## src/rtl/wb_arbiter.sv

```systemverilog
// Register-file writeback arbiter: core writes beat queued long-latency results; 1-cycle registered output.
// Core writes never stall; lu results back-pressure via lu_ready when the FIFO is full (no pop-through).
module wb_arbiter #(
    parameter int DEPTH = 4
) (
    input  logic        clk,
    input  logic        rst,
    input  logic        core_we,
    input  logic [4:0]  core_addr,
    input  logic [31:0] core_data,
    input  logic        lu_valid,
    input  logic [4:0]  lu_addr,
    input  logic [31:0] lu_data,
    output logic        lu_ready,
    input  logic        issue_valid,
    input  logic [4:0]  issue_addr,
    output logic        rf_we,
    output logic [4:0]  rf_addr,
    output logic [31:0] rf_data,
    output logic [31:0] busy,
    output logic [3:0]  fifo_count
);

    localparam int         PW      = (DEPTH > 1) ? $clog2(DEPTH) : 1;
    localparam logic [3:0] DEPTH_C = 4'(DEPTH);

    logic [4:0]    mem_addr_q [DEPTH];
    logic [31:0]   mem_data_q [DEPTH];
    logic [PW-1:0] rd_ptr_q, rd_ptr_d;
    logic [PW-1:0] wr_ptr_q, wr_ptr_d;
    logic [3:0]    count_q, count_d;
    logic          rf_we_q, rf_we_d;
    logic [4:0]    rf_addr_q, rf_addr_d;
    logic [31:0]   rf_data_q, rf_data_d;
    logic [31:0]   busy_q, busy_d;

    logic          push, pop, core_sel;
    logic [4:0]    head_addr;
    logic [31:0]   head_data;

    // Readiness looks only at current occupancy, so a same-cycle pop never frees a slot.
    assign lu_ready  = rst && (count_q < DEPTH_C);
    assign push      = lu_valid && lu_ready && (lu_addr != 5'd0);
    assign core_sel  = core_we && (core_addr != 5'd0);
    assign pop       = !core_sel && (count_q != 4'd0);
    assign head_addr = mem_addr_q[rd_ptr_q];
    assign head_data = mem_data_q[rd_ptr_q];

    always_comb begin
        rd_ptr_d  = rd_ptr_q;
        wr_ptr_d  = wr_ptr_q;
        count_d   = count_q;
        rf_we_d   = 1'b0;
        rf_addr_d = rf_addr_q;
        rf_data_d = rf_data_q;
        busy_d    = busy_q;

        if (push) begin
            wr_ptr_d = wr_ptr_q + PW'(1);
        end
        if (pop) begin
            rd_ptr_d = rd_ptr_q + PW'(1);
        end
        case ({push, pop})
            2'b10:   count_d = count_q + 4'd1;
            2'b01:   count_d = count_q - 4'd1;
            default: count_d = count_q;
        endcase

        if (core_sel) begin
            rf_we_d   = 1'b1;
            rf_addr_d = core_addr;
            rf_data_d = core_data;
        end else if (pop) begin
            rf_we_d           = 1'b1;
            rf_addr_d         = head_addr;
            rf_data_d         = head_data;
            busy_d[head_addr] = 1'b0;
        end

        // Applied after the pop clear so a same-cycle reissue keeps the bit set.
        if (issue_valid && (issue_addr != 5'd0)) begin
            busy_d[issue_addr] = 1'b1;
        end
        busy_d[0] = 1'b0;
    end

    always_ff @(posedge clk or negedge rst) begin
        if (!rst) begin
            rd_ptr_q  <= '0;
            wr_ptr_q  <= '0;
            count_q   <= '0;
            rf_we_q   <= 1'b0;
            rf_addr_q <= '0;
            rf_data_q <= '0;
            busy_q    <= '0;
        end else begin
            rd_ptr_q  <= rd_ptr_d;
            wr_ptr_q  <= wr_ptr_d;
            count_q   <= count_d;
            rf_we_q   <= rf_we_d;
            rf_addr_q <= rf_addr_d;
            rf_data_q <= rf_data_d;
            busy_q    <= busy_d;
        end
    end

    // Storage needs no reset: entries are only visible through count_q.
    always_ff @(posedge clk) begin
        if (push) begin
            mem_addr_q[wr_ptr_q] <= lu_addr;
            mem_data_q[wr_ptr_q] <= lu_data;
        end
    end

    assign rf_we      = rf_we_q;
    assign rf_addr    = rf_addr_q;
    assign rf_data    = rf_data_q;
    assign busy       = busy_q;
    assign fifo_count = count_q;

endmodule
```

## config.mk

```make
export PLATFORM = ihp-sg13g2
export DESIGN_NAME = wb_arbiter
export DESIGN_NICKNAME = d
export VERILOG_FILES = /design/src/rtl/wb_arbiter.sv
export SDC_FILE = /design/constraint.sdc
export NUM_CORES = 1
export LEC_CHECK = 0
export BUFFER_PORTS_ARGS = -buffer_cell sg13g2_buf_2
export CAP_MARGIN = 25
export CORE_MARGIN = 24
export CORE_UTILIZATION = 40
export DETAILED_ROUTE_END_ITERATION = 8
export GPL_TIMING_DRIVEN = 0
export PLACE_DENSITY = 0.69
export SYNTH_ARGS = -nofsm -noshare
export SYNTH_HDL_FRONTEND = slang
export SYNTH_SLANG_ARGS = --single-unit
```

## constraint.sdc

```tcl
create_clock -name clk -period 1.15 [get_ports clk]
set_input_delay 0.1725 -clock clk [delete_from_list [all_inputs] [get_ports clk]]
set_output_delay 0.1725 -clock clk [all_outputs]
set_load 0.02 [all_outputs]
```

# == After elaboration in Yosys (flattened, before gate mapping) ==
# Memories as Yosys holds them, arrays and structs flattened.
# Index checks and enable logic that the tools add are counted.
# totals
regBits,77
mem_bits_rw,148
output_inout_bits,75
word_cells,54
mem_count,2
# classes
addsub,4
n_lt_le_gt_ge,5
eq_ne,2
mux,16
bitwise,3
reduce_logical,15
# mem_list
memory,words,word_bits,read_ports,rd_clocked_by_memory_dff,write_ports,line_no,source
mem_data_q,4,32,1,0,1,28,logic [31:0] mem_data_q [DEPTH];
mem_addr_q,4,5,1,0,1,27,logic [4:0] mem_addr_q [DEPTH];
# ops
op,n
$mux W32,5
$and A32 B32 Y32,1
$not A32 Y32,1
$or A32 B32 Y32,1
$reduce_bool A5 Y1,3
$lt A5 B6 Y1 const B,2
$demux W1 S5,2
$ge A5 B1 Y1 const B,2
$mux W5,2
$logic_and A1 B1 Y1,8
$pmux W4 S2,1
$mux W1,6
$add A2 B1 Y2 const B,2
$add A4 B1 Y4 const B,1
$lt A4 B3 Y1 const B,1
$reduce_bool A2 Y1,2
$reduce_bool A4 Y1,1
$sub A4 B1 Y4 const B,1
$eq A2 B1 Y1 const B,1
$eq A2 B2 Y1 const B,1
$logic_not A1 Y1,1

# == Depth between registers and ports, before layout ==
# Gate-level depths: netlist of the first run.
# An unclocked memory read counts as a cell.
# depth
ltp_word,11
mapped_depth,10
depth_no_buf,5

# == Least setup slack after synthesis of the first run ==
# Ideal clock, no wire load.
# synth_path
path_kind,flip-flop to flip-flop
start,"register count_q[2], in the netlist fifo_count[2]"
end,memory mem_data_q[1][16]
setup_time_ps,122
arrival_ps,1191
required_time_ps,1028
slack_ps,-163
path_stages_with_launch,11
n_path_buf,5
cell_sequence,dfrbpq_1 buf_8 nor2_2 nand3_1 buf_2 or2_1 buf_4 nor3_2 buf_8 buf_16 mux2_1
# synth_via
elab_chain_cells,6
# synth_lines
item,line_no,source
start: declaration,31,"logic [3:0] count_q, count_d;"
start signal: assignment,100,count_q <= count_d;
$lt A4 B3 Y1,42,assign lu_ready = rst && (count_q < DEPTH_C);
$logic_and A1 B1 Y1,42,
$logic_and A1 B1 Y1 (2 in a row),43,assign push = lu_valid && lu_ready && (lu_addr != 5'd0);
$mux W1,110,if (push) begin
$mux W1 (not written as such),112,mem_data_q[wr_ptr_q] <= lu_data;
end: declaration,28,
# No other way between the ends.

# == Worst setup path after layout of the first run ==
# layout_path
start,input rst
end,memory mem_data_q[0][30]
# layout_via
elab_chain_cells,5
# layout_lines
item,line_no,source
start: declaration,7,"input logic rst,"
$logic_and A1 B1 Y1,42,
$logic_and A1 B1 Y1 (2 in a row),43,
$mux W1,110,
$mux W1 (not written as such),112,
# No other way between the ends.

==> qor.csv, run 1 <==
stage,metric,value,unit
run_status,status,finished with violations,
run_status,violated checks,setup timing,
finish,layout cell share with drive strength beyond 1,31.05,%
yosys,dominant synthesized flop cell,dfrbpq_1,
finish,Final Core Density,57.99,%
clocking,clk buf depth,3,
hold_path,Hold Path Class,in2reg,
clocking,clk slew on worst S/H paths,30,ps
route,Metal3 wire len,18.65,mm
clocking,clock sinks,225,
setup_path,crit path launch type,input port,
clocking,Clock Tree Root,buf_8,
clocking,H-tree Lvls,3,
route,Detail Route Metal4 WL,348,um
yosys,syn_area_per_cell,24.03,um^2
sta,Final setup viols,213,
clocking,# hold bufs at CTS,0,
sta,post-layout minimum cycle time,1354,ps
global_route,pin count of the biggest net entering global routing,9,
route,DR pass1 iterations,4,
route,max layer used,Metal5,
power,Worst IR Drop VDD,20.72,mV
route,via count,7150,
global_route,initial antenna violation count,0,
yosys,Syn. warnings,1,
die,die area,69730,um^2
sta,Tcrit/Tclk final,117.7,%
die,# rows,56,
sta,final worst slack,-203.8,ps
place,buffers added on ports,154,
route,via density per instance,5.752,
job,max-cap violations,0,
route,WL final,41.86,mm
die,tapcell count,0,
sta,max-fanout violation count,0,
route,Detailed Route Iter0 Violations,234,
place,HPWL Detailed,31.47,mm
finish,number of antenna repair diodes,0,
yosys,synthesized area,18670,um^2
die,I/O pins,159,
setup_path,Crit path required time,1320,ps
die,die height,264.1,um
place,pre-CTS setup slack,-2036,ps
sta,f_max,0.7387,GHz
clocking,"Clk Latency, worst-skew pair",290,ps
power,LEAKAGE,1.469,uW
die,Initial Util,40.84,%
global_route,gr ovfl total,0,
global_route,first-pass GRT wire length,61.21,mm
route,WL/cell,33.67,um
finish,Layout area overhead,41.99,%
global_route,GRT Total Usage,7.839,%
route,DRC Markers,0,
setup_path,critical path arrival,1520,ps
yosys,sequential area share after synthesis,59.03,%
power,pwr dens,1410,nW/um^2
sta,slew at the pin closest to its max-slew limit,321.1,ps
sta,unrepaired setup endpoints after global routing,true,
place,Final GP Congestion,0.5694,
global_route,vias in the first global route,7764,
setup_path,crit end category,flip-flop,
yosys,"Distinct cells, synth",34,
sta,Fin. Hold Viols,0,
die,area of the core,45720,um^2
clocking,CTS Buf Count,38,
clocking,CTS tree,built,
setup_path,CP max FO,8,
finish,fin nets,1324,
route,WL Metal2,22.84,mm
sta,Max transition margin,87.19,%
setup_path,Setup CP Type,in2reg,
die,Die W,264.1,um
sta,Max Clock Skew,6.569,ps
route,Detail Route Antenna Nets,0,
yosys,post-synthesis register bit count,225,
sta,Slew Limit Fails,0,
yosys,cells after synthesis,777,
## cell usage after synthesis (all sizes together) (8+ instances only)
cell / n / area share (%)
dfrbpq: 225 / 59
mux2: 150 / 15
o21ai: 86 / 4.2
nand2: 71 / 2.8
buf: 60 / 4.4
a21oi: 37 / 1.8
and2: 37 / 1.8
mux4: 37 / 7.5
nand2b: 12 / 0.58
inv: 11 / 0.32
nor3: 9 / 0.59
nor2: 8 / 0.33
## sequential cells by signal, summed over array words and instances, names as in the netlist
register	flops
mem_data_q	128
rd_ptr_q	2
rf_we	1
mem_addr_q	20
wr_ptr_q	2
rf_addr	5
rf_data	32
fifo_count	4
busy	31
## layout by cell type, fill, tap and decap left out, types with 3 or more instances in the layout
master	Yosys	final
nand2_2	0	5
nand2_1	71	66
inv_1	11	10
nor2_1	7	7
and2_1	37	28
nor2b_2	1	3
buf_1	25	50
xnor2_1	5	5
tiehi	1	148
a21oi_1	37	8
buf_16	2	89
buf_4	2	8
a21oi_2	0	29
buf_2	15	179
and2_2	0	9
nand2b_1	12	10
nor3_1	5	5
mux2_1	150	150
dfrbpq_1	225	223
buf_8	16	52
o21ai_1	86	86
nand4_1	5	5
nor3_2	4	4
mux4_1	37	37
nand3_1	3	3
## worst max-delay path, stage by stage
cell and delay [ps]:
buf_4 80, buf_8 80, buf_16 70, buf_16 70, buf_16 70, nand3_1 70, buf_2 100, or2_1 130
buf_8 90, nor3_2 100, buf_8 110, buf_16 80, buf_16 70, buf_16 70, mux2_1 160
## per-stage QoR
step	power (uW)	setup TNS [ps]	cell area (um^2)	instances	hold WS (ps)
5_1_grt	38950	-44130	26520	1243	7.216
3_3_place_gp	26610	-213760	21340	1078	281.9
3_5_place_dp	27090	-323550	21710	1130	284.8
6_report	37380	-30180	26520	1243	42.49
2_1_floorplan	23780	-14530	19940	924	268.1
4_1_cts	36660	-28080	25640	1217	15.27
## repair_timing
item                       CTS  global route
pin swaps                   53            26
setup endpoints to repair  239           219
resized for setup          236            75
setup buffers               50            37
## kinds of logic (layout without fill, tap and decap cells)
family          Yosys count  count (layout)  share of synthesized area, %
flops                   225             225                         59.03
xor+xnor                  6               6                        0.4664
other cells               2             149                       0.07773
compound gates          127             127                         6.228
simple gates            159             159                         7.394
mux                     187             187                         22.12
buf+inv                  71             390                         4.683
## final timing paths
check	endpoint	cells past startpoint	startpoint	slack [ps]
worst max-delay path	mem_data_q[0][30]	15	rst	-200
worst min-delay path	rf_data[16]	3	core_data[16]	40
worst max register to register	mem_data_q[0][30]	11	fifo_count[2]	-200
worst min register to register	busy[11]	2	busy[11]	280
max in group asynchronous	rf_data[13]	3	rst	350
min in group asynchronous	rf_data[2]	3	rst	220
## final cells by class
| cell class | count | area (um^2) |
|---|---|---|
| Fill cell | 2256 | 19210 |
| Sequential cell | 225 | 11030 |
| Multi-Input combinational cell | 479 | 6973 |
| Timing Repair Buffer | 281 | 4356 |
| Clock buffer | 42 | 1709 |
| Buffer | 55 | 1301 |
| Tie cell | 149 | 1081 |
| Inverter | 11 | 63.50 |
| Clock inverter | 1 | 5.443 |
## per-layer routing
layer | track usage, % | vias up
Metal5 | 0 | -
Metal4 | 0 | 2
Metal3 | 12.71 | 59
Metal2 | 19.29 | 3314
Metal1 | - | 3775
## report_power, final
group / total, uW / internal (uW) / switching [uW]
Combinational: 13100 / 7830 / 5250
Sequential: 17200 / 15800 / 1370
Clock: 7110 / 4740 / 2370
(Power assumes the default switching activity.)
==> run 2, diff against run 1 <==
--- a/config.mk
+++ b/config.mk
@@ -7,2 +7,3 @@
 export LEC_CHECK = 0
+export ABC_AREA = 1
 export BUFFER_PORTS_ARGS = -buffer_cell sg13g2_buf_2
--- a/constraint.sdc
+++ b/constraint.sdc
@@ -3,2 +3,2 @@
 set_output_delay 0.1725 -clock clk [all_outputs]
-set_load 0.02 [all_outputs]
+set_load 0.01 [all_outputs]
==> qor.csv, run 2 <==
stage,metric,value,unit,change
clocking,Clock Tree Root,buf_8,,unchanged
power,Design Power,37180,uW,was 37380 uW
clocking,"Clk Latency, worst-skew pair",300,ps,was 290 ps
sta,Final setup viols,204,,was 213
clocking,# hold bufs at CTS,0,,unchanged
yosys,synthesized area,19000,um^2,was 18670 um^2
yosys,dominant synthesized flop cell,dfrbpq_1,,unchanged
sta,Fin. Hold Viols,0,,unchanged
clocking,CTS Buf Count,38,,unchanged
run_status,status,finished with violations,,unchanged
power,Pint,26600,uW,was 28390 uW
power,power share of the sequential group,45.1,%,was 46.0%
sta,post-layout minimum cycle time,1361,ps,was 1354 ps
finish,layout cell share with drive strength beyond 1,35.12,%,was 31.05%
yosys,Syn. warnings,1,,unchanged
power,Comb power frac,35.4,%,was 35.0%
global_route,gr ovfl total,0,,unchanged
clocking,H-tree Lvls,3,,unchanged
power,pwr dens,1261,nW/um^2,was 1410 nW/um^2
die,die height,266.0,um,was 264.1 um
finish,fillcell total,2136,,was 2256
global_route,first-pass GRT wire length,83.07,mm,was 61.21 mm
sta,Max transition margin,86.92,%,was 87.19%
clocking,CTS tree,built,,unchanged
run_status,violated checks,setup timing,,unchanged
yosys,syn_area_per_cell,16.48,um^2,was 24.03 um^2
sta,f_max,0.7345,GHz,was 0.7387 GHz
yosys,XOR/XNOR Fraction of Synth Area,0.4584,%,was 0.4664%
sta,Max Clock Skew,7.453,ps,was 6.569 ps
yosys,most frequent cell after synthesis,nand2_1,,was dfrbpq_1
die,I/O pins,159,,unchanged
yosys,largest family of logic cells by synthesized area,compound AO/OA/AOI/OAI gates,,was multiplexers
route,DRC Markers,0,,unchanged
power,Switching Share,28.46,%,was 24.04%
finish,number of flip-flops in the largest register,128,,unchanged
sta,max-fanout violation count,0,,unchanged
route,via count,10870,,was 7150
global_route,initial antenna violation count,0,,unchanged
sta,unrepaired setup endpoints after global routing,true,,unchanged
yosys,post-synthesis mux area share,0.7640,%,was 22.12%
sta,slew at the pin closest to its max-slew limit,328.1,ps,was 321.1 ps
route,WL/cell,36.63,um,was 33.67 um
finish,Largest Register,mem_data_q,,unchanged
setup_path,Crit path required time,1280,ps,was 1320 ps
setup_path,Setup CP Type,in2reg,,unchanged
yosys,sequential area share after synthesis,58.01,%,was 59.03%
die,tapcell count,0,,unchanged
die,Die W,266.0,um,was 264.1 um
yosys,cells after synthesis,1153,,was 777
finish,"most common cell after layout, fill and taps aside",dfrbpq_1,,unchanged
route,via density per instance,6.458,,was 5.752
finish,"commonest non-fill, non-tap cells in the layout","dfrbpq_1, o21ai_1, nand2_1",,"was dfrbpq_1, buf_2, mux2_1"
clocking,clock sinks,225,,unchanged
die,area of the core,46950,um^2,was 45720 um^2
die,Initial Util,40.47,%,was 40.84%
place,buffers added on ports,157,,was 154
setup_path,critical path arrival,1490,ps,was 1520 ps
job,max-cap violations,0,,unchanged
finish,number of antenna repair diodes,0,,unchanged
finish,fin nets,1764,,was 1324
die,# rows,57,,was 56
yosys,"Distinct cells, synth",28,,was 34
die,die area,70730,um^2,was 69730 um^2
route,Detailed Route Iter0 Violations,866,,was 234
power,clock network power share,19.5,%,was 19.0%
place,HPWL Detailed,38.36,mm,was 31.47 mm
setup_path,CP max FO,8,,unchanged
yosys,post-synthesis register bit count,225,,unchanged
yosys,post-synthesis compound-gate area fraction,17.83,%,was 6.228%
global_route,pin count of the biggest net entering global routing,9,,unchanged
yosys,cell taking the most area after synthesis,dfrbpq_1,,unchanged
hold_path,Hold Path Class,in2reg,,unchanged
global_route,GRT Total Usage,10.56,%,was 7.839%
sta,Tcrit/Tclk final,118.4,%,was 117.7%
power,Worst IR Drop VDD,19.60,mV,was 20.72 mV
setup_path,crit end category,flip-flop,,unchanged
route,DR pass1 iterations,5,,was 4
yosys,synth top area cells,"dfrbpq_1, nand2_1, o21ai_1",,"was dfrbpq_1, mux2_1, mux4_1"
setup_path,crit path launch type,input port,,unchanged
yosys,Simple-Gate Fraction of Synth Area,15.07,%,was 7.394%
sta,final worst slack,-211.4,ps,was -203.8 ps
route,WL final,61.65,mm,was 41.86 mm
route,Detail Route Antenna Nets,0,,unchanged
sta,Slew Limit Fails,0,,unchanged
finish,Layout area overhead,55.12,%,was 41.99%
power,Sw Pwr,10580,uW,was 8984 uW
place,Final GP Congestion,0.5181,,was 0.5694
clocking,clk slew on worst S/H paths,30,ps,about the same
power,LEAKAGE,1.414,uW,was 1.469 uW
clocking,clk buf depth,3,,unchanged
yosys,top-area cell type share of the netlist area,58.01,%,was 59.03%
finish,Final Core Density,62.78,%,was 57.99%
global_route,vias in the first global route,10390,,was 7764
yosys,synth cell count leaders,"nand2_1, dfrbpq_1, o21ai_1",,"was dfrbpq_1, mux2_1, o21ai_1"
==> run 2: cell count changes in the layout (fill, tap and decap cells not counted), sizes merged, moves of 5 or more <==
cell   delta
buf      +79
nand2   +239
nor3      -8
mux4     -37
o21ai   +122
a22oi    +63
mux2    -142
inv      +95
and2     -37
nand3    +25
nand4     -5
a21oi    +50
nor2     +13
==> run 2: worst paths after layout <==
| check | start | endpoint | slack [ps] | cells after the start |
|---|---|---|---|---|
| max in group asynchronous | rst | busy[12] | 110 | 6 |
| min in group asynchronous | rst | rf_data[30] | 190 | 2 |
| setup / recovery | rst | mem_data_q[0][7] | -210 | 14 |
| hold / removal | core_data[0] | rf_data[0] | 50 | 3 |
| hold reg to reg | mem_data_q[3][22] | mem_data_q[3][22] | 280 | 2 |
| setup reg to reg | fifo_count[2] | mem_data_q[0][7] | -200 | 11 |
==> run 2: routing by layer <==
metal	GRT usage (%)	up-vias	share of wire, %	routed length, um
Metal1	-	4926	-	-
Metal2	26.33	5190	49	30100
Metal3	15.96	734	41	25240
Metal4	1.148	18	10	6142
Metal5	0	-	0.28	171
==> run 2: layout make-up <==
cell class	count	area, um^2	area share, %
sequential	225	11030	37.42
tie	149	1081	3.669
timing repair buffer	352	5871	19.92
inverter	106	664.1	2.253
clock buffer	42	1709	5.798
clock inverter	1	5.443	0.01847
multi-input combinational	745	7192	24.40
buffer	63	1923	6.525
==> run 2: logic make-up (layout without fill, tap and decap cells) <==
logic type	count (synthesis)	count (layout)
AND/OR/NAND/NOR	371	371
AO/OA/AOI/OAI	360	360
flip-flops	225	225
buffers and inverters	181	564
multiplexers	8	8
XOR/XNOR	6	6
other	2	149
==> run 2: power by group through the flow <==
| stage | clock network [uW] | registers (uW) | logic [uW] |
|---|---|---|---|
| 2_1_floorplan | 0 | 16400 | 4500 |
| 3_3_place_gp | 0 | 16400 | 7380 |
| 3_5_place_dp | 0 | 16400 | 7850 |
| 4_1_cts | 7160 | 16500 | 11100 |
| 5_1_grt | 7530 | 17000 | 14000 |
| 6_report | 7250 | 16800 | 13200 |
==> run 2: worst max-delay path, stage by stage <==
cell and delay, ps:
buf_4 100, buf_8 100, buf_8 90, buf_8 90, nand2_2 70, nor2b_2 70
nand2_2 110, inv_4 50, nand3_1 100, buf_4 110, buf_16 90, buf_16 80
buf_16 80, o21ai_1 160
==> run 2: per-stage QoR <==
step           hold slack, ps  instance area [um^2]  setup slack [ps]  setup TNS, ps  std cells
2_1_floorplan           265.4                 20070             28.50              0       1300
3_3_place_gp            276.4                 21490             -1129        -201430       1457
3_5_place_dp            279.3                 22080             -1497        -268330       1538
4_1_cts                 26.24                 28120            -154.6         -13760       1652
5_1_grt                 18.32                 29480            -274.7         -39950       1683
6_report                47.66                 29480            -211.4         -25310       1683
==> run 2: what timing repair did <==
| item | CTS | global route |
|---|---|---|
| pin swaps | 82 | 100 |
| setup buffers | 103 | 54 |
| gates resized for setup | 447 | 161 |
| endpoints found under the setup margin | 253 | 232 |
